Note: the PDK is modified. The flow below ran on IHP SG13G2 with a modified .lib file, in which the cells' delays, pin capacitances and power were randomly rescaled. The results are therefore not those of the original IHP SG13G2. The other PDK files (.lef, .gds, wire RC) are unchanged.

### src/rtl/ps2_rx_fifo.sv
// ps2_rx_fifo: filtered PS/2 keyboard receiver with frame checks, watchdog,
// optional E0/F0 prefix folding and a first-word-fall-through code FIFO.
module ps2_rx_fifo #(
    parameter int FILTER_LEN = 8,
    parameter int FIFO_DEPTH = 8,
    parameter int TIMEOUT    = 50000,
    parameter int DECODE     = 1
) (
    input  logic                          iCLK_50,
    input  logic                          iKEY,
    input  logic                          iSW,
    input  logic                          PS2_KBCLK,
    input  logic                          PS2_KBDAT,
    input  logic                          iRD,
    output logic [9:0]                    oDATA,
    output logic                          oVALID,
    output logic [$clog2(FIFO_DEPTH):0]   oCOUNT,
    output logic                          oOVF,
    output logic [2:0]                    oERR
);
    localparam int AW = $clog2(FIFO_DEPTH);
    localparam int WW = $clog2(TIMEOUT);
    localparam logic [WW-1:0] WD_MAX = WW'(TIMEOUT - 1);
    localparam logic [AW:0] FULL = (AW + 1)'(FIFO_DEPTH);

    typedef enum logic [1:0] {IDLE, SHIFT, CHECK} state_t;

    state_t state;
    logic [1:0] kc_s, kd_s;
    logic [FILTER_LEN-1:0] sr;
    logic fclk, fe, bit_in;
    logic [3:0] cnt;
    logic [9:0] sh;
    logic [WW-1:0] wd;
    logic ext, brk;
    logic is_e0, is_f0, push, pop, full, wr;
    logic [9:0] mem [FIFO_DEPTH];
    logic [AW-1:0] wp, rp;

    assign bit_in = kd_s[1];
    assign fe = fclk && ~|sr;

    always_ff @(posedge iCLK_50) begin
        if (!iKEY) begin
            kc_s <= '1;
            kd_s <= '1;
            sr   <= '1;
            fclk <= 1'b1;
        end else begin
            kc_s <= {kc_s[0], PS2_KBCLK};
            kd_s <= {kd_s[0], PS2_KBDAT};
            sr   <= {sr[FILTER_LEN-2:0], kc_s[1]};
            fclk <= (&sr) ? 1'b1 : (~|sr) ? 1'b0 : fclk;
        end
    end

    assign is_e0 = (DECODE != 0) && sh[7:0] == 8'hE0;
    assign is_f0 = (DECODE != 0) && sh[7:0] == 8'hF0;
    assign push  = state == CHECK && oERR == 3'b000 && !is_e0 && !is_f0;

    // Frame errors are registered on the stop-bit strobe so they line up with CHECK.
    always_ff @(posedge iCLK_50) begin
        if (!iKEY) begin
            state <= IDLE;
            cnt   <= '0;
            sh    <= '0;
            wd    <= '0;
            oERR  <= '0;
            ext   <= 1'b0;
            brk   <= 1'b0;
        end else begin
            oERR <= '0;
            wd   <= (fe || state != SHIFT) ? '0 : wd + 1'b1;
            case (state)
                IDLE: begin
                    if (fe && iSW && !bit_in) begin
                        state <= SHIFT;
                        cnt   <= '0;
                    end
                end
                SHIFT: begin
                    if (fe) begin
                        sh  <= {bit_in, sh[9:1]};
                        cnt <= cnt + 1'b1;
                        if (cnt == 4'd9) begin
                            state   <= CHECK;
                            oERR[1] <= ~bit_in;
                            oERR[0] <= bit_in & ~^sh[9:1];
                        end
                    end else if (wd == WD_MAX) begin
                        state   <= IDLE;
                        oERR[2] <= 1'b1;
                        ext     <= 1'b0;
                        brk     <= 1'b0;
                    end
                end
                CHECK: begin
                    state <= IDLE;
                    ext   <= oERR == 3'b000 && (is_e0 || (ext && is_f0));
                    brk   <= oERR == 3'b000 && (is_f0 || (brk && is_e0));
                end
                default: state <= IDLE;
            endcase
        end
    end

    assign oVALID = oCOUNT != '0;
    assign pop    = iRD && oVALID;
    assign full   = oCOUNT == FULL;
    assign wr     = push && (!full || pop);
    assign oDATA  = oVALID ? mem[rp] : '0;

    always_ff @(posedge iCLK_50) begin
        if (!iKEY) begin
            wp     <= '0;
            rp     <= '0;
            oCOUNT <= '0;
            oOVF   <= 1'b0;
        end else begin
            if (wr) wp <= wp + 1'b1;
            if (pop) rp <= rp + 1'b1;
            oCOUNT <= oCOUNT + {{AW{1'b0}}, wr} - {{AW{1'b0}}, pop};
            if (push && !wr) oOVF <= 1'b1;
        end
    end

    always_ff @(posedge iCLK_50) begin
        if (wr) mem[wp] <= {ext, brk, sh[7:0]};
    end
endmodule
### config.mk
export PLATFORM = ihp-sg13g2
export DESIGN_NAME = ps2_rx_fifo
export DESIGN_NICKNAME = d
export VERILOG_FILES = /design/src/rtl/ps2_rx_fifo.sv
export SDC_FILE = /design/constraint.sdc
export NUM_CORES = 1
export LEC_CHECK = 0
export BUFFER_PORTS_ARGS = -buffer_cell sg13g2_buf_2
export CORE_MARGIN = 25
export CORE_UTILIZATION = 31
export DETAILED_ROUTE_END_ITERATION = 10
export LIB_FILES = /design/modified/sg13g2_stdcell_typ_1p20V_25C.lib
export PLACE_DENSITY = 0.53
export RECOVER_POWER = 50
export SYNTH_ARGS = -nofsm -noshare
export SYNTH_HDL_FRONTEND = slang
export SYNTH_SLANG_ARGS = --single-unit
### constraint.sdc
create_clock -name iCLK_50 -period 1.75 [get_ports iCLK_50]
set_input_delay 0.35 -clock iCLK_50 [delete_from_list [all_inputs] [get_ports iCLK_50]]
set_output_delay 0.35 -clock iCLK_50 [all_outputs]
set_load 0.05 [all_outputs]
### ihp-sg13g2_excerpts/config.mk
# Some lines of ihp-sg13g2/config.mk
# A value set with ?= is a default, which the design's own settings replace.
export DONT_USE_CELLS += \
sg13g2_lgcp_1 \
sg13g2_sighold \
sg13g2_slgcp_1 \
sg13g2_dfrbp_2
export CORE_MARGIN ?= 17.5
export PLACE_DENSITY ?= 0.65
export MIN_ROUTING_LAYER    ?= Metal2
export MAX_ROUTING_LAYER    ?= Metal5
### ihp-sg13g2_excerpts/tech.lef
# Some lines of ihp-sg13g2/lef/sg13g2_tech.lef
LAYER Metal2
  TYPE ROUTING ;
  DIRECTION VERTICAL ;
  PITCH 0.48 ;
  WIDTH 0.20 ;
END Metal2
LAYER Metal3
  TYPE ROUTING ;
  DIRECTION HORIZONTAL ;
  PITCH 0.42 ;
  WIDTH 0.20 ;
END Metal3
LAYER Metal4
  TYPE ROUTING ;
  DIRECTION VERTICAL ;
  PITCH 0.48 ;
  WIDTH 0.20 ;
END Metal4
LAYER Metal5
  TYPE ROUTING ;
  DIRECTION HORIZONTAL ;
  PITCH 0.42 ;
  WIDTH 0.20 ;
END Metal5
# Some lines of ihp-sg13g2/lef/sg13g2_stdcell.lef
SITE CoreSite
  CLASS CORE ;
  SIZE 0.48 BY 3.78 ;
END CoreSite
### ihp-sg13g2_excerpts/setRC.tcl
# Some lines of ihp-sg13g2/setRC.tcl
# kohm/um and pF/um, for estimates until the routed wires are extracted.
set_layer_rc -layer Metal2 -resistance 2.53519E-03 -capacitance 1.69121E-04
set_layer_rc -layer Metal3 -resistance 1.54329E-03 -capacitance 1.82832E-04
set_layer_rc -layer Metal4 -resistance 6.31424E-04 -capacitance 1.66454E-04
set_layer_rc -layer Metal5 -resistance 6.84051E-04 -capacitance 8.57431E-05
set_wire_rc -signal -resistance 2.07259E-03 -capacitance 1.73072E-04
set_wire_rc -clock -resistance 2.48603E-03 -capacitance 1.44812E-04
### ihp-sg13g2_excerpts/modified/cells.lib
/* modified .lib (not the original values) */
/* An excerpt, not the whole library; the values are the modified ones that the flow read. It holds,
   for a selection of cell families, the type with the most total area after synthesis of the first
   run. It also covers part of the worst setup path after layout of the first run. Delay tables are
   given for some arcs of that path, cut to the rows and columns near its slews and loads. Where
   several tables fit an arc's edges, the slowest sets its delay; tables that set no delay on this
   path are left out. Further tables are examples, with their first few index points only. Other
   cells, attributes and tables are omitted. */
/* /design/modified/sg13g2_stdcell_typ_1p20V_25C.lib (modified) */
library (sg13g2_stdcell_typ_1p20V_25C) {
  delay_model : table_lookup;
  capacitive_load_unit (1,pf);
  leakage_power_unit : "1pW";
  time_unit : "1ns";
  voltage_unit : "1V";
  nom_voltage : 1.2;
  power_lut_template (POWER_7x7ds1) {
    variable_1 : input_transition_time;
    variable_2 : total_output_net_capacitance;
  }
  lu_table_template (TIMING_DELAY_7x7ds1) {
    variable_1 : input_net_transition;
    variable_2 : total_output_net_capacitance;
  }
  power_lut_template (passive_POWER_7x1ds1) {
    variable_1 : input_transition_time;
  }
  cell (sg13g2_a21oi_1) {
    area : 9.072;
    cell_leakage_power : 133.938;
    pin (Y) {
      direction : "output";
      function : "!((A1*A2)+B1)";
    }
    pin (A1) {
      direction : "input";
      capacitance : 0.00259197;
      rise_capacitance : 0.00256789;
      fall_capacitance : 0.00261605;
    }
    pin (A2) {
      direction : "input";
      capacitance : 0.00262256;
      rise_capacitance : 0.00266241;
      fall_capacitance : 0.00258272;
    }
    pin (B1) {
      direction : "input";
      capacitance : 0.00247533;
      rise_capacitance : 0.00253597;
      fall_capacitance : 0.0024147;
    }
  }
  cell (sg13g2_a21oi_2) {
    area : 14.5152;
    pin (Y) {
      direction : "output";
      function : "!((A1*A2)+B1)";
      timing () {
        related_pin : "A1";
        timing_sense : negative_unate;
        timing_type : combinational;
        cell_fall (TIMING_DELAY_7x7ds1) {
          index_1 ("0.0186, 0.0966");
          index_2 ("0.001, 0.0468, 0.078");
          values ( \
            "0.0382602, 0.141647, 0.209695", \
            "0.0675473, 0.1862, 0.254736" \
          );
        }
      }
    }
    pin (A1) {
      direction : "input";
      capacitance : 0.00499921;
      rise_capacitance : 0.00495197;
      fall_capacitance : 0.00504645;
    }
    pin (A2) {
      direction : "input";
      capacitance : 0.00522904;
      rise_capacitance : 0.00530737;
      fall_capacitance : 0.00515071;
    }
    pin (B1) {
      direction : "input";
      capacitance : 0.00485049;
      rise_capacitance : 0.00497222;
      fall_capacitance : 0.00472876;
    }
  }
  cell (sg13g2_and2_1) {
    area : 9.072;
    cell_leakage_power : 149.995;
    pin (X) {
      direction : "output";
      function : "(A*B)";
      timing () {
        related_pin : "A";
        timing_sense : positive_unate;
        timing_type : combinational;
        cell_rise (TIMING_DELAY_7x7ds1) {
          index_1 ("0.0186, 0.0966");
          index_2 ("0.001, 0.0234");
          values ( \
            "0.0948054, 0.193167", \
            "0.140837, 0.24059" \
          );
        }
      }
    }
    pin (A) {
      direction : "input";
      capacitance : 0.00213575;
      rise_capacitance : 0.00213727;
      fall_capacitance : 0.00213422;
    }
    pin (B) {
      direction : "input";
      capacitance : 0.00213034;
      rise_capacitance : 0.00217518;
      fall_capacitance : 0.0020855;
    }
  }
  cell (sg13g2_buf_1) {
    area : 7.2576;
    cell_leakage_power : 187.539;
    pin (X) {
      direction : "output";
      function : "A";
    }
    pin (A) {
      direction : "input";
      capacitance : 0.00187861;
      rise_capacitance : 0.00190297;
      fall_capacitance : 0.00185426;
    }
  }
  cell (sg13g2_buf_8) {
    area : 23.5872;
    pin (X) {
      direction : "output";
      function : "A";
      timing () {
        related_pin : "A";
        timing_sense : positive_unate;
        timing_type : combinational;
        cell_fall (TIMING_DELAY_7x7ds1) {
          index_1 ("0.0186, 0.0966");
          index_2 ("0.001, 0.1872");
          values ( \
            "0.0939308, 0.19159", \
            "0.149295, 0.248757" \
          );
        }
      }
    }
    pin (A) {
      direction : "input";
      capacitance : 0.0071096;
      rise_capacitance : 0.00722835;
      fall_capacitance : 0.00699086;
    }
  }
  cell (sg13g2_dfrbpq_1) {
    area : 48.9888;
    cell_leakage_power : 801.51;
    pin (Q) {
      direction : "output";
      function : "IQ";
    }
    pin (CLK) {
      direction : "input";
      capacitance : 0.00235423;
      rise_capacitance : 0.00252395;
      fall_capacitance : 0.00215622;
      internal_power () {
        rise_power (passive_POWER_7x1ds1) {
          index_1 ("0.0186, 0.0966, 0.174");
          values ( \
            "0.00651761, 0.00628969, 0.00630527" \
          );
        }
      }
    }
    pin (D) {
      direction : "input";
      capacitance : 0.00120668;
      rise_capacitance : 0.0011981;
      fall_capacitance : 0.00121526;
    }
    pin (RESET_B) {
      direction : "input";
      capacitance : 0.00432366;
      rise_capacitance : 0.0043321;
      fall_capacitance : 0.00431662;
    }
    ff (IQ,IQN) {
      clear : "RESET_B'";
      clocked_on : "CLK";
      next_state : "D";
    }
  }
  cell (sg13g2_dfrbpq_2) {
    area : 50.8032;
    pin (Q) {
      direction : "output";
      function : "IQ";
      timing () {
        related_pin : "CLK";
        timing_sense : non_unate;
        timing_type : rising_edge;
        cell_rise (TIMING_DELAY_7x7ds1) {
          index_1 ("0.0186, 0.0966, 0.174");
          index_2 ("0.078, 0.1296");
          values ( \
            "0.43269, 0.54225", \
            "0.490076, 0.59978", \
            "0.52929, 0.638792" \
          );
        }
      }
    }
    pin (CLK) {
      direction : "input";
      capacitance : 0.0023622;
      rise_capacitance : 0.00253221;
      fall_capacitance : 0.00216385;
    }
    pin (D) {
      direction : "input";
      capacitance : 0.00120979;
      rise_capacitance : 0.00120133;
      fall_capacitance : 0.00121825;
    }
    pin (RESET_B) {
      direction : "input";
      capacitance : 0.00436111;
      rise_capacitance : 0.00436992;
      fall_capacitance : 0.00435378;
    }
    ff (IQ,IQN) {
      clear : "RESET_B'";
      clocked_on : "CLK";
      next_state : "D";
    }
  }
  cell (sg13g2_inv_1) {
    area : 5.4432;
    cell_leakage_power : 83.7943;
    pin (Y) {
      direction : "output";
      function : "!(A)";
      timing () {
        related_pin : "A";
        timing_sense : negative_unate;
        timing_type : combinational;
        cell_rise (TIMING_DELAY_7x7ds1) {
          index_1 ("0.0186, 0.0966, 0.174");
          index_2 ("0.001, 0.0234, 0.039");
          values ( \
            "0.0316696, 0.130741, 0.197331", \
            "0.0613434, 0.196164, 0.265407", \
            "0.0761673, 0.247986, 0.325305" \
          );
        }
      }
    }
    pin (A) {
      direction : "input";
      capacitance : 0.00335492;
      rise_capacitance : 0.00341546;
      fall_capacitance : 0.00329438;
    }
  }
  cell (sg13g2_mux2_1) {
    area : 18.144;
    cell_leakage_power : 347.338;
    pin (X) {
      direction : "output";
      function : "(!S*A0)+(S*A1)";
      internal_power () {
        related_pin : "S";
        rise_power (POWER_7x7ds1) {
          index_1 ("0.0186, 0.0966");
          index_2 ("0.001, 0.0234, 0.039");
          values ( \
            "0.00762449, 0.00794419, 0.00796729", \
            "0.00754776, 0.00785125, 0.00790031" \
          );
        }
      }
    }
    pin (A0) {
      direction : "input";
      capacitance : 0.00244688;
      rise_capacitance : 0.00248425;
      fall_capacitance : 0.00240951;
    }
    pin (A1) {
      direction : "input";
      capacitance : 0.00253846;
      rise_capacitance : 0.00257567;
      fall_capacitance : 0.00250124;
    }
    pin (S) {
      direction : "input";
      capacitance : 0.00444427;
      rise_capacitance : 0.004485;
      fall_capacitance : 0.00440355;
    }
  }
  cell (sg13g2_mux4_1) {
    area : 38.1024;
    pin (X) {
      direction : "output";
      function : "(A0*(!S0*!S1))+(A1*(S0*!S1))+(A2*(!S0*S1))+(A3*(S0*S1))";
      timing () {
        related_pin : "S0";
        timing_sense : negative_unate;
        timing_type : combinational;
        when : "(A2 * !A3 * S1)";
        cell_fall (TIMING_DELAY_7x7ds1) {
          index_1 ("0.0186, 0.0966");
          index_2 ("0.001, 0.0234");
          values ( \
            "0.249389, 0.352997", \
            "0.300068, 0.403496" \
          );
        }
      }
    }
    pin (A0) {
      direction : "input";
      capacitance : 0.00244851;
      rise_capacitance : 0.00248677;
      fall_capacitance : 0.00241025;
    }
    pin (A1) {
      direction : "input";
      capacitance : 0.00242857;
      rise_capacitance : 0.00246448;
      fall_capacitance : 0.00239267;
    }
    pin (A2) {
      direction : "input";
      capacitance : 0.00244732;
      rise_capacitance : 0.00248406;
      fall_capacitance : 0.00241058;
    }
    pin (A3) {
      direction : "input";
      capacitance : 0.00250167;
      rise_capacitance : 0.00253738;
      fall_capacitance : 0.00246595;
    }
    pin (S0) {
      direction : "input";
      capacitance : 0.00725893;
      rise_capacitance : 0.00865098;
      fall_capacitance : 0.00586687;
    }
    pin (S1) {
      direction : "input";
      capacitance : 0.00441588;
      rise_capacitance : 0.0044645;
      fall_capacitance : 0.00436726;
    }
  }
  cell (sg13g2_nand2_2) {
    area : 10.8864;
    pin (Y) {
      direction : "output";
      function : "!(A*B)";
      timing () {
        related_pin : "B";
        timing_sense : negative_unate;
        timing_type : combinational;
        cell_rise (TIMING_DELAY_7x7ds1) {
          index_1 ("0.0966, 0.174, 0.3294");
          index_2 ("0.001, 0.0468");
          values ( \
            "0.0585272, 0.160205", \
            "0.0734393, 0.201655", \
            "0.0931921, 0.266772" \
          );
        }
      }
    }
    pin (A) {
      direction : "input";
      capacitance : 0.00486471;
      rise_capacitance : 0.00494527;
      fall_capacitance : 0.00478416;
    }
    pin (B) {
      direction : "input";
      capacitance : 0.00497042;
      rise_capacitance : 0.00517851;
      fall_capacitance : 0.00476234;
    }
  }
  cell (sg13g2_nand2b_1) {
    area : 9.072;
    cell_leakage_power : 198.072;
    pin (Y) {
      direction : "output";
      function : "!(!A_N*B)";
      internal_power () {
        related_pin : "B";
        rise_power (POWER_7x7ds1) {
          index_1 ("0.0186, 0.0966, 0.174");
          index_2 ("0.001, 0.0234");
          values ( \
            "0.0014667, 0.00157662", \
            "0.00136284, 0.00148193", \
            "0.00145644, 0.00143861" \
          );
        }
      }
    }
    pin (A_N) {
      direction : "input";
      capacitance : 0.0019507;
      rise_capacitance : 0.00197673;
      fall_capacitance : 0.00192467;
    }
    pin (B) {
      direction : "input";
      capacitance : 0.00263207;
      rise_capacitance : 0.00273503;
      fall_capacitance : 0.00252912;
    }
  }
  cell (sg13g2_nor2_1) {
    area : 7.2576;
    cell_leakage_power : 122.727;
    pin (Y) {
      direction : "output";
      function : "!(A+B)";
      timing () {
        related_pin : "A";
        timing_sense : negative_unate;
        timing_type : combinational;
        cell_rise (TIMING_DELAY_7x7ds1) {
          index_1 ("0.0186, 0.0966");
          index_2 ("0.001, 0.0234");
          values ( \
            "0.0742478, 0.306063", \
            "0.116131, 0.361151" \
          );
        }
      }
    }
    pin (A) {
      direction : "input";
      capacitance : 0.00273661;
      rise_capacitance : 0.00271096;
      fall_capacitance : 0.00276226;
    }
    pin (B) {
      direction : "input";
      capacitance : 0.00262715;
      rise_capacitance : 0.00269349;
      fall_capacitance : 0.00256081;
    }
  }
  cell (sg13g2_o21ai_1) {
    area : 9.072;
    cell_leakage_power : 183.628;
    pin (Y) {
      direction : "output";
      function : "!((A1+A2)*B1)";
      timing () {
        related_pin : "A1";
        timing_sense : negative_unate;
        timing_type : combinational;
        cell_rise (TIMING_DELAY_7x7ds1) {
          index_1 ("0.0186, 0.0966, 0.174");
          index_2 ("0.001, 0.0234, 0.039");
          values ( \
            "0.104941, 0.351094, 0.519645", \
            "0.149697, 0.40197, 0.570965", \
            "0.178798, 0.445511, 0.615124" \
          );
        }
      }
    }
    pin (A1) {
      direction : "input";
      capacitance : 0.00296696;
      rise_capacitance : 0.00304848;
      fall_capacitance : 0.00288545;
    }
    pin (A2) {
      direction : "input";
      capacitance : 0.00293973;
      rise_capacitance : 0.00310424;
      fall_capacitance : 0.00277522;
    }
    pin (B1) {
      direction : "input";
      capacitance : 0.00282447;
      rise_capacitance : 0.00290367;
      fall_capacitance : 0.00274528;
    }
  }
  cell (sg13g2_or3_1) {
    area : 12.7008;
    cell_leakage_power : 243.846;
    pin (X) {
      direction : "output";
      function : "(A+B+C)";
      timing () {
        related_pin : "A";
        timing_sense : positive_unate;
        timing_type : combinational;
        cell_rise (TIMING_DELAY_7x7ds1) {
          index_1 ("0.0186, 0.0966");
          index_2 ("0.001, 0.0234, 0.039");
          values ( \
            "0.0716576, 0.146739, 0.195257", \
            "0.117041, 0.192559, 0.241033" \
          );
        }
      }
    }
    pin (A) {
      direction : "input";
      capacitance : 0.00210133;
      rise_capacitance : 0.0021099;
      fall_capacitance : 0.00209276;
    }
    pin (B) {
      direction : "input";
      capacitance : 0.00204738;
      rise_capacitance : 0.00207715;
      fall_capacitance : 0.00201761;
    }
    pin (C) {
      direction : "input";
      capacitance : 0.00194649;
      rise_capacitance : 0.00202451;
      fall_capacitance : 0.00186849;
    }
  }
  cell (sg13g2_tiehi) {
    area : 7.2576;
    cell_leakage_power : 81.2925;
    pin (L_HI) {
      direction : "output";
      function : "1";
    }
  }
  cell (sg13g2_xnor2_1) {
    area : 14.5152;
    cell_leakage_power : 206.453;
    pin (Y) {
      direction : "output";
      function : "!(A^B)";
      timing () {
        related_pin : "A";
        timing_sense : non_unate;
        timing_type : combinational;
        cell_rise (TIMING_DELAY_7x7ds1) {
          index_1 ("0.0186, 0.0966");
          index_2 ("0.001, 0.0234");
          values ( \
            "0.0669072, 0.22929", \
            "0.100783, 0.268857" \
          );
        }
      }
    }
    pin (A) {
      direction : "input";
      capacitance : 0.00483474;
      rise_capacitance : 0.00486328;
      fall_capacitance : 0.0048062;
    }
    pin (B) {
      direction : "input";
      capacitance : 0.00437595;
      rise_capacitance : 0.00439426;
      fall_capacitance : 0.00435763;
    }
  }
}
# results with the modified .lib
* Word level (Yosys, flattened, before mapping)
Memory sizes are Yosys's and may differ from the RTL's. A register that Yosys moved wholly into a read port is not among the register bits.
Index checks and enable logic that the tools add are counted.
** Operators by class
- Add/subtract/negate cells :: 6
- Equality and inequality tests :: 14
- Muxes and demuxes :: 18
- Bitwise operators :: 4
- Reductions and logical operators :: 39
** Operator list (number)
- $add 16x1->16 const B :: 1
- $eq 16x16->1 const B :: 1
- $eq 8x8->1 const B :: 2
- $logic_and 1x1->1 :: 13
- $mux 10 :: 1
- $reduce_and 3->1 :: 3
- $reduce_xnor 9->1 :: 1
- $eq 4x4->1 const B :: 2
- $mux 2 :: 4
- $mux 4 :: 2
- $ne 2x2->1 const B :: 4
- $pmux 4 s2 :: 1
- $reduce_and 8->1 :: 1
- $reduce_or 8->1 :: 1
- $add 3x1->3 const B :: 2
- $logic_not 1->1 :: 6
- $mux 3 :: 2
- $ne 3x3->1 const B :: 2
- $mux 1 :: 5
- $add 4x1->4 :: 1
- $add 4x1->4 const B :: 1
- $logic_or 1x1->1 :: 4
- $pmux 1 s2 :: 2
- $pmux 2 s2 :: 1
- 14 further kinds :: 18
** Word-level totals
- Flip-flop bits (word level) :: 61
- RAM bits :: 80
- Bits of input ports :: 6
- Output and inout bits :: 19
- Logic and storage cells :: 98
- Memories :: 1
** Memory list
- mem :: depth 8, bits a word 10, rd ports 1, clocked after Yosys merged registers in 1, wr ports 1, line 37 : logic [9:0] mem [FIFO_DEPTH];

* Depth between registers and ports, before layout
Gate-level depths: netlist of the first run.
- Word-level depth :: 7
- Depth in mapped cells :: 8

* Worst setup path before layout of the first run
No wires, ideal clock.
- Path type :: flip-flop to flip-flop
- From :: register oCOUNT[1]
- To :: memory mem[3][4]
- Arrival time :: 1.973 ns
- Required time :: 1.557 ns
- Path slack :: -0.416 ns
- Cell stages (with the launch flop) :: 9
- Buffers on the path :: 3
- Period minus slack after synthesis :: 2.166 ns
- Cells stage by stage :: dfrbpq_1 -> buf_8 -> nor3_2 -> and2_1 -> buf_2 -> nor4_2 -> and2_1 -> buf_8 -> mux2_1
** On the way
- Cells in the longest elaborated chain, start to end :: 6
- Elaborated cells on any way between the ends :: 8
** Ends and longest elaborated chain
- start, declared :: line 17 : output logic [$clog2(FIFO_DEPTH):0] oCOUNT,
- start signal, assigned :: line 122 : oCOUNT <= oCOUNT + {{AW{1'b0}}, wr} - {{AW{1'b0}}, pop};
- $eq 4x4->1 / $reduce_bool 4->1 (equally long branches) :: line 109, 107
- $logic_not 1->1 / $logic_and 1x1->1 (equally long branches) :: line 110, 108
- $logic_or 1x1->1 * :: line 110 : assign wr = push && (!full || pop);
- $logic_and 1x1->1 * :: line 110
- $mux 1 * :: line 128 : if (wr) mem[wp] <= {ext, brk, sh[7:0]};
- $mux 1 (not written as such) * :: line 128
- end, declared :: line 37
Mark *: on every way between the ends. The rest lies on a longest branch, timed or not.

* The excerpt's cells in the synthesized netlist of the first run
** Cells by type
- dfrbpq_1 :: number 144, area of all instances 7054.4 µm²
- mux2_1 :: number 95, area of all instances 1723.7 µm²
- mux4_1 :: number 20, area of all instances 762.0 µm²
- nand2b_1 :: number 28, area of all instances 254.0 µm²
- xnor2_1 :: number 17, area of all instances 246.8 µm²
- nor2_1 :: number 32, area of all instances 232.2 µm²
- buf_1 :: number 28, area of all instances 203.2 µm²
- and2_1 :: number 21, area of all instances 190.5 µm²
- a21oi_1 :: number 16, area of all instances 145.2 µm²
- buf_8 :: number 4, area of all instances 94.3 µm²
- o21ai_1 :: number 8, area of all instances 72.6 µm²
- or3_1 :: number 4, area of all instances 50.8 µm²
- inv_1 :: number 9, area of all instances 49.0 µm²
- tiehi :: number 1, area of all instances 7.3 µm²
- types not in the excerpt (19) :: number 117, area of all instances 1371.7 µm²
- total :: number 544, area of all instances 12457.7 µm²

* Slew, load and delay along the final worst setup path of the first run
Loads are pin plus wire capacitance. Wire resistance can move a delay away from a plain table lookup.
** Launch
- Path type :: flip-flop to output port
- Launch clock arrival :: 0.5434 ns
** Arc by arc
- dfrbpq_2 :: timing arc CLK to Q, edge in and out rise to rise, wire delay to the input 0.0000 ns, input slew 0.0354 ns, load 0.0793 pF, cell delay 0.4458 ns
- buf_8 :: timing arc A to X, edge in and out rise to rise, wire delay to the input 0.0041 ns, input slew 0.2552 ns, load 0.0333 pF, cell delay 0.2240 ns
- mux4_1 :: timing arc S0 to X, edge in and out rise to fall, wire delay to the input 0.0007 ns, input slew 0.0591 ns, load 0.0170 pF, cell delay 0.3496 ns
- nand2_2 :: timing arc B to Y, edge in and out fall to rise, wire delay to the input 0.0005 ns, input slew 0.1062 ns, load 0.0057 pF, cell delay 0.0710 ns
- a21oi_2 :: timing arc A1 to Y, edge in and out rise to fall, wire delay to the input 0.0000 ns, input slew 0.0546 ns, load 0.0099 pF, cell delay 0.0732 ns
- buf_8 :: timing arc A to X, edge in and out fall to fall, wire delay to the input 0.0001 ns, input slew 0.0554 ns, load 0.0562 pF, cell delay 0.1486 ns
** At the end point
- Arrival time :: 1.8624 ns
- Required time :: 1.4000 ns
- Path slack :: -0.4624 ns

# results with the modified .lib
==> results of run 1 <==
-- metrics by stage --
step	power (W)	std cells
global placement	0.00326	766
floorplan	0.00310	687
finish	0.00680	864
global route	0.00710	864
detailed placement	0.00328	766
CTS	0.00681	854
-- cell usage after synthesis (all sizes together) --
cell	instances	area, um^2
o21ai	8	72.6
or4	1	14.5
nand2	25	181
a221oi	2	29.0
and3	1	12.7
nand4	9	98.0
dfrbpq	144	7050
xor2	14	203
nor2	33	243
a21oi	16	145
mux2	95	1720
tiehi	1	7.26
nand3	15	136
mux4	20	762
nand2b	28	254
or3	4	50.8
and2	21	191
a21o	1	12.7
inv	9	49.0
xnor2	17	247
and4	6	87.1
nor4	9	163
nor3	10	120
buf	47	524
nor2b	8	76.2
-- area by class of cell --
cell class / count / area, um^2 / area share, %
inverter: 9 / 50.8 / 0.302
timing repair buffer: 159 / 1940 / 11.5
sequential: 144 / 7070 / 42.1
multi-input combinational: 343 / 5050 / 30.1
tie: 144 / 1050 / 6.22
clock buffer: 65 / 1650 / 9.81
-- worst max-delay path by stage --
stage,end,slack [ns],cells past startpoint
floorplan,mem[3][4]$_DFFE_PP_,-0.15,8
global placement,mem[6][0]$_DFFE_PP_,-0.23,6
detailed placement,mem[6][0]$_DFFE_PP_,-0.29,6
CTS,oDATA[4],-0.52,6
global route,oDATA[8],-0.60,5
finish,oDATA[5],-0.46,5
-- metal layers --
layer	global-route usage, %	wire length (um)	vias to the layer above
Metal1	-	-	2521
Metal4	0	93	0
Metal3	7.93	9660	18
Metal5	0	0	-
Metal2	11.0	11500	1983
-- placed cells by master (no fill, tap or decap), types with 8 or more instances in the layout --
master / count
inv_1: 8
buf_1: 80
nor2_1: 13
dfrbpq_1: 134
mux2_1: 95
nand2_1: 18
nand2b_1: 26
tiehi: 144
nand3_1: 15
buf_2: 49
dfrbpq_2: 10
buf_16: 16
buf_8: 76
xnor2_1: 17
a21oi_2: 13
nand4_1: 9
xor2_1: 14
and2_1: 18
mux4_1: 20
nor2_2: 20
o21ai_1: 8
-- repair_timing --
item | in CTS | in global routing
gates resized for setup | 101 | 68
pin swaps | 16 | 31
hold buffers | 1 | 0
setup endpoints to repair | 125 | 143
hold endpoints to repair | 1 | 0
setup buffers | 26 | 21
-- sequential cells by signal, indices dropped and copies added, names as in the netlist, named ones only --
name / flops
mem: 80
wd: 16
sh: 10
sr: 8
cnt: 4
oCOUNT: 4
oERR: 3
rp: 3
wp: 3
kc_s: 2
kd_s: 2
state: 2
brk: 1
ext: 1
fclk: 1
oOVF: 1
-- power breakdown --
group          switching (W)  total (W)  internal [W]
combinational       0.000440   0.000826      0.000386
clock                0.00104    0.00329       0.00225
sequential         0.0000323    0.00268       0.00265
total                0.00151    0.00680       0.00528
-- kinds of logic after synthesis --
| logic type | after synthesis | share of synthesized area [%] |
|---|---|---|
| multiplexers | 115 | 20.0 |
| flip-flops | 144 | 56.6 |
| XOR/XNOR | 31 | 3.61 |
| buffers and inverters | 56 | 4.60 |
| other | 1 | 0.0583 |
| AO/OA/AOI/OAI | 27 | 2.08 |
| AND/OR/NAND/NOR | 170 | 13.1 |
-- worst reg2reg max path, stage by stage (launching register included) --
cell and delay (ns):
dfrbpq_2 0.28, nand2b_2 0.14, nor4_2 0.27, nand4_1 0.21, buf_2 0.20, nor3_2 0.27, buf_8 0.24, mux2_1 0.22
==> impl_metrics.toml, run 1 <==
[finish]
syn_to_final_growth_pct = 34.9
fin_nets = 856
drive_gt1_share_pct = 25.3
fillerInstances = 2316
fin_util_pct = 42.8
diodes = 0
fin_area_um2 = 16800

[setup_path]
start_kind = "register"
crit_path_frequent_cell = "buf_8"
cp-end-kind = "output port"
crit_chain = "buf_8, mux4_1, nand2_2, a21oi_2, buf_8"
critical_path.top_delay_family = "flip-flops"
cp_max_fo = 7
r2r-end = "mem[6][0]$_DFFE_PP_"
path_buf_inv = 2
r2r_slack_ns = -0.27
cp.required_ns = 1.40
slowest_stage = "dfrbpq_2"
r2r_cells = 7
r2r_start = "state[0]$_SDFFE_PN0P_"
cpPeakStageDelay_ns = 0.45
crit_arrival_ns = 1.86
path_class = "register to output port"

[floorplanning]
initial_core_util_pct = 31.7
io_pins = 25
core.rowCount = 52
dieHeight_um = 250
nWellTaps = 0
fp.coreArea_um2 = 39200
die_area_um2 = 62700
die_w_um = 250

[placed_design]
port_buffers = 24
gp_congestion = 0.474
pre_cts_ws_ns = -0.290
dp_hpwl_um = 15300
place_area_um2 = 14000

[clock_tree]
cts.sinks = 144
cts_buffer_depth = 3
cts_root_buffer = "buf_8"
clock_latency_ns = 0.55
cts_buffers = 49
clkTransAtPathRegs_ns = 0.04
cts_tree = "done"
htree_levels = 5

[yosys]
yosys_warnings = 1
avgSynthCellArea_um2 = 22.9
synth_cell_type_count = 33
synth_area_um2 = 12500
ys_ff_latch = 144
ys_seq_area_share_pct = 56.6
netlist_instances = 544

[global_routing]
grt_pass1_vias = 5115
grt_antenna_before_repair = 0
grt_max_degree = 17
grt_pass1_wl_um = 33800
grt_overflow = 0
grt_usage_pct = 4.65

[sta]
setup_viol = 127
min_period_ns = 2.21
grt_setup_unrepaired = "yes"
finalSetupTns_ns = -22.36
max-slew-margin-rel_pct = 83.0
fmax_ghz = 0.452
worst_pin_slew_ns = 0.425
setup_ws_ns = -0.462
hold_viol_final = 0
finalMaxSlewViolations = 0
fin_skew_ns = 0.00792
holdWs_ns = 0.0383
drv_fanout = 1
fin_crit_sh_pct = 126

[power_and_ir_drop]
peakVddDrop_uv = 4610
power_density_nw_per_um2 = 404
leakagePower_nw = 2160

[drt]
drt-wirelength-per-cell_um = 24.6
first_pass_iters = 4
drc = 0
drtIter0Drc = 186
ant_nets = 0
routed_via_density = 5.23
routed_wl_um = 21300
route.vias.total = 4522

[status]
outcome = "finished, violations left"
violations = "max-fanout violations, negative setup slack"

[job]
cap_violations = 0

[hold_path]
hold_end = "kd_s[0]$_SDFF_PN1_"
hp-class = "primary input to register"
min_from = "PS2_KBDAT"
hold_depth = 2
Note: power is estimated with default switching activity, not from simulation.
==> run 2: changes to the inputs <==
--- a/config.mk
+++ b/config.mk
@@ -10,7 +10,7 @@
 export CORE_UTILIZATION = 31
 export DETAILED_ROUTE_END_ITERATION = 10
 export LIB_FILES = /design/modified/sg13g2_stdcell_typ_1p20V_25C.lib
-export PLACE_DENSITY = 0.53
+export PLACE_DENSITY = 0.52
 export RECOVER_POWER = 50
 export SYNTH_ARGS = -nofsm -noshare
 export SYNTH_HDL_FRONTEND = slang
==> constraint.sdc (replaced) <==
create_clock -name iCLK_50 -period 2.15 [get_ports iCLK_50]
set_input_delay 0.43 -clock iCLK_50 [delete_from_list [all_inputs] [get_ports iCLK_50]]
set_output_delay 0.43 -clock iCLK_50 [all_outputs]
set_load 0.05 [all_outputs]
# results with the modified .lib
==> run 2 against run 1 <==
Compared with the run above: wire length shrank 4.1%; clock skew grew 0.00096 ns; core utilization shrank 2.1 points; worst setup slack gained 0.35 ns; the flow still finishes with violations (max-fanout violations, negative setup slack); critical path depth is the same; register-to-register slack gained 0.24 ns; die area is the same; sequential share of layout area grew 2.1 points; power shrank 17%; hold slack gained 0.060 ns; sequential power shrank 18%; non-clock buffer count shrank 46; critical endpoint is now oDATA[2].
==> impl_metrics.toml, run 2 (synthesis results as in run 1) <==
[setup_path]
cp-end-kind = "output port"
cp_max_fo = 7
crit_chain = "buf_16, mux4_1, nand2_2, a21oi_2, buf_8"
r2r_slack_ns = -0.03
crit_arrival_ns = 1.83
start_kind = "register"
slowest_stage = "dfrbpq_2"
r2r-end = "mem[6][6]$_DFFE_PP_"
path_class = "register to output port"
cpPeakStageDelay_ns = 0.43
r2r_cells = 7
cp.required_ns = 1.72
r2r_start = "state[0]$_SDFFE_PN0P_"

[sta]
hold_viol_final = 0
fmax_ghz = 0.442
setup_viol = 22
finalMaxSlewViolations = 0
fin_crit_sh_pct = 105
max-slew-margin-rel_pct = 76.1
setup_ws_ns = -0.115
worst_pin_slew_ns = 0.599
finalSetupTns_ns = -1.07
fin_skew_ns = 0.00888
min_period_ns = 2.26
drv_fanout = 1
grt_setup_unrepaired = "yes"

[floorplanning]
fp.coreArea_um2 = 39200
initial_core_util_pct = 31.7
die_area_um2 = 62700
io_pins = 25
die_w_um = 250
core.rowCount = 52
nWellTaps = 0
dieHeight_um = 250

[power_and_ir_drop]
leakagePower_nw = 2210
seqPwrFrac_pct = 39.0
p_int_w = 0.00436
power_frac_clock_pct = 47.9
peakVddDrop_uv = 7040
p_sw_share_pct = 22.2
p_switching_w = 0.00125
power_density_nw_per_um2 = 351
p_comb_share_pct = 13.1

[hold_path]
hp-class = "primary input to register"
hold_end = "kd_s[0]$_SDFF_PN1_"
min_from = "PS2_KBDAT"
hold_depth = 2

[global_routing]
grt_antenna_before_repair = 0
grt_usage_pct = 4.51
grt_max_degree = 17
grt_overflow = 0
grt_pass1_wl_um = 32300
grt_pass1_vias = 4819

[finish]
diodes = 0
regMostFlops = "mem"
drive_gt1_share_pct = 16.1
fin_nets = 810
largest_register_ff_count = 80
syn_to_final_growth_pct = 28.4
final_common_cell = "tiehi"
largest_registers = "mem (80), wd (16), sh (10)"
most-common-layout-cells = "tiehi (144), dfrbpq_1 (140), mux2_1 (95), buf_1 (74), buf_8 (50)"
fin_area_um2 = 16000

[clock_tree]
cts_buffer_depth = 3
clkTransAtPathRegs_ns = 0.04
cts.sinks = 144
cts_root_buffer = "buf_8"
clock_latency_ns = 0.55
htree_levels = 5
cts_tree = "done"
cts_buffers = 49

[drt]
drt-wirelength-per-cell_um = 24.9
routed_via_density = 5.26
drtIter0Drc = 128
first_pass_iters = 4
ant_nets = 0
routed_wl_um = 20400
route.vias.total = 4305
drc = 0

[placed_design]
gp_congestion = 0.475
port_buffers = 24
dp_hpwl_um = 14700
pre_cts_ws_ns = -0.0368
place_area_um2 = 13800

[status]
outcome = "finished, violations left"
violations = "max-fanout violations, negative setup slack"

[job]
cap_violations = 0
==> run 2: cell count changes in the layout (fill, tap and decap cells not counted), sizes merged <==
cell | before | now
buf | 223 | 178
dlygate4sd3 | 1 | 0
==> run 2: metal layers <==
metal	vias to the layer above	GRT usage, %	share of wire [%]	wire length, um
Metal2	1863	10.4	53	10800
Metal3	22	7.74	46	9430
Metal5	-	0	0	0
Metal4	0	0.118	0.96	196
Metal1	2420	-	-	-
==> run 2: how the worst max path moves through the flow <==
| stage | startpoint | to | cells after the start |
|---|---|---|---|
| after floorplan | oCOUNT[2]$_SDFF_PN0_ | mem[3][4]$_DFFE_PP_ | 7 |
| after global placement | iRD | mem[3][4]$_DFFE_PP_ | 8 |
| after detailed placement | iRD | mem[3][4]$_DFFE_PP_ | 8 |
| after CTS | register | oDATA[6] | 5 |
| after global routing | register | oDATA[2] | 5 |
| final | register | oDATA[2] | 5 |
==> run 2: through the flow <==
step | util (%) | power [W] | hold WS (ns) | instances
detailed placement | 35.1 | 0.00264 | 0.384 | 739
floorplan | - | 0.00252 | 0.369 | 687
global route | 40.7 | 0.00584 | 0.0614 | 818
global placement | 35.1 | 0.00263 | 0.382 | 739
finish | 40.7 | 0.00561 | 0.0982 | 818
CTS | 40.6 | 0.00562 | 0.0622 | 813
==> run 2: layout make-up <==
cell class	instances	area (um^2)
multi-input cells	343	4860
tie cells	144	1050
flip-flops and latches	144	7060
fillers	2354	23300
clock buffers	65	1650
inverters	9	61.7
repair buffers	113	1310
==> run 2: repair_timing <==
item / in CTS / in global routing
hold buffers: 0 / 0
pin swaps: 7 / 9
setup buffers: 9 / 7
resized for setup: 66 / 15
endpoints found under the setup margin: 21 / 73
==> run 2: power groups by stage <==
stage | combinational, W | clock, W | sequential, W
floorplan | 0.000287 | 0 | 0.00224
CTS | 0.000698 | 0.00273 | 0.00219
detailed placement | 0.000425 | 0 | 0.00221
global placement | 0.000421 | 0 | 0.00221
global route | 0.000786 | 0.00287 | 0.00219
finish | 0.000733 | 0.00269 | 0.00219
==> run 2: critical path, delay by kind of cell (launching register included) <==
| family | cells | cell delay [ns] |
|---|---|---|
| muxes | 1 | 0.34 |
| DFF | 1 | 0.43 |
| AOI/OAI and AO/OA | 1 | 0.08 |
| and+or+nand+nor | 1 | 0.07 |
| buffers and inverters | 2 | 0.37 |
==> run 3: changes to the inputs <==
--- a/config.mk
+++ b/config.mk
@@ -7,10 +7,10 @@
 export LEC_CHECK = 0
 export BUFFER_PORTS_ARGS = -buffer_cell sg13g2_buf_2
 export CORE_MARGIN = 25
-export CORE_UTILIZATION = 31
+export CORE_UTILIZATION = 50
 export DETAILED_ROUTE_END_ITERATION = 10
 export LIB_FILES = /design/modified/sg13g2_stdcell_typ_1p20V_25C.lib
-export PLACE_DENSITY = 0.52
+export PLACE_DENSITY = 0.74
 export RECOVER_POWER = 50
 export SYNTH_ARGS = -nofsm -noshare
 export SYNTH_HDL_FRONTEND = slang
# results with the modified .lib
==> run 3 against run 2 <==
Compared with the run above: the run still ends with max-fanout violations, negative setup slack unresolved; combinational power decreased by 16%; register-to-register slack got worse by 0.05 ns; power decreased by 2.3%; clock power about the same; die area decreased by 31%; clock-buffer cell count unchanged; critical path type is now register to register; sequential cell count unchanged; fmax increased by 1.5%; non-clock buffer count decreased by 5.
==> impl_metrics.toml, run 3 (synthesis results as in run 1) <==
[status]
outcome = "finished, violations left"
violations = "max-fanout violations, negative setup slack"

[power_and_ir_drop]
power.total_w = 0.00548
power_density_nw_per_um2 = 344
leakagePower_nw = 935
peakVddDrop_uv = 8380

[clock_tree]
cts_buffers = 49
cts_tree = "done"
hold_buffers = 0
clkTransAtPathRegs_ns = 0.04
cts_buffer_depth = 3
cts.sinks = 144
cts_root_buffer = "buf_8"
clock_latency_ns = 0.56
htree_levels = 5

[sta]
finalMaxSlewViolations = 0
fin_skew_ns = 0.0196
drv_fanout = 1
worst_pin_slew_ns = 0.474
setup_viol = 24
min_period_ns = 2.23
max-slew-margin-rel_pct = 81.1
hold_viol_final = 0
fin_crit_sh_pct = 104
grt_setup_unrepaired = "yes"
setup_ws_ns = -0.0802
fmax_ghz = 0.448

[setup_path]
crit_arrival_ns = 2.60
r2r-end = "mem[3][8]$_DFFE_PP_"
path_class = "register to register"
critPathLaunch = "state[0]$_SDFFE_PN0P_"
start_kind = "register"
r2r_start = "state[0]$_SDFFE_PN0P_"
r2r_cells = 6
cp-end-kind = "register"
r2r_slack_ns = -0.08
cp.required_ns = 2.52
cp_max_fo = 5

[drt]
drtIter0Drc = 179
route.vias.total = 4466
wl_metal3_um = 8520
drt-wirelength-per-cell_um = 24.9
routed.top_layer = "Metal4"
drc = 0
ant_nets = 0
first_pass_iters = 4
routed_wl_um = 20200
wl_metal4_um = 239
routed_via_density = 5.49
wl_metal2_um = 11500

[floorplanning]
nWellTaps = 0
fp.coreArea_um2 = 24300
dieHeight_um = 208
core.rowCount = 41
io_pins = 25
die_w_um = 208
initial_core_util_pct = 51.2
die_area_um2 = 43200

[job]
cap_violations = 0

[hold_path]
hold_end = "kd_s[0]$_SDFF_PN1_"
hold_depth = 2
hp-class = "primary input to register"
min_from = "PS2_KBDAT"

[finish]
final_common_cell = "tiehi"
fin_area_um2 = 15900
drive_gt1_share_pct = 16.6
syn_to_final_growth_pct = 28.0
largest_register_ff_count = 80
most-common-layout-cells = "tiehi (144), dfrbpq_1 (139), mux2_1 (95), buf_1 (62), buf_8 (52)"
regMostFlops = "mem"
largest_registers = "mem (80), wd (16), sh (10)"
fin_nets = 805
diodes = 0

[placed_design]
place_area_um2 = 13700
dp_hpwl_um = 14400
gp_congestion = 0.507
port_buffers = 24

[global_routing]
grt_pass1_vias = 4854
grt_antenna_before_repair = 0
grt_pass1_wl_um = 32100
grt_usage_pct = 6.48
grt_overflow = 0
grt_max_degree = 17
## run 3: cell count changes in the layout (fill, tap and decap cells not counted), sizes merged
cell / before / now
buf: 178 / 173
## run 3: area by class of cell
class                           instances  area (um^2)
Timing Repair Buffer                  108         1280
Tie cell                              144         1050
Sequential cell                       144         7060
Inverter                                9         49.0
Clock buffer                           65         1650
Multi-Input combinational cell        343         4850
Fill cell                            1102         8380
## run 3: repair_timing
action	4_1_cts	5_1_grt
resized for setup	66	15
setup endpoints to repair	11	102
pin swaps	2	10
setup buffers	14	9
## run 3: stage by stage
step,cells,TNS (ns),util [%],setup WS [ns],hold slack (ns)
6_report,813,-1.11,65.5,-0.0802,0.108
2_1_floorplan,687,0,-,0.0696,0.369
3_3_place_gp,726,-0.101,56.1,-0.0343,0.384
4_1_cts,804,-0.590,65.0,-0.0701,0.0836
5_1_grt,813,-5.66,65.5,-0.169,0.0790
3_5_place_dp,726,-0.0992,56.1,-0.0348,0.401
## run 3: critical path, cell delays in order (launching register included)
cell and delay, ns:
dfrbpq_1 0.30, nand2b_1 0.17, or4_1 0.31, nor4_1 0.49, and2_1 0.28, buf_1 0.24
mux2_1 0.27
## run 3: layer usage
metal	global-route usage (%)	up-vias
Metal1	-	2410
Metal2	16.7	2011
Metal3	9.91	45
Metal4	0.0621	0
Metal5	0	-
## run 3: worst max-delay path by stage
stage,endpoint,slack [ns],cells past startpoint
4_1_cts,oDATA[9],-0.07,5
3_3_place_gp,oDATA[9],-0.03,4
5_1_grt,oDATA[0],-0.17,5
2_1_floorplan,mem[3][4]$_DFFE_PP_,0.07,7
6_report,mem[3][8]$_DFFE_PP_,-0.08,6
3_5_place_dp,oDATA[9],-0.03,4
## run 3: power by group
part	total [W]	switching, W	internal (W)
clock	0.00269	0.000850	0.00183
combinational	0.000617	0.000339	0.000277
sequential	0.00218	0.0000228	0.00215
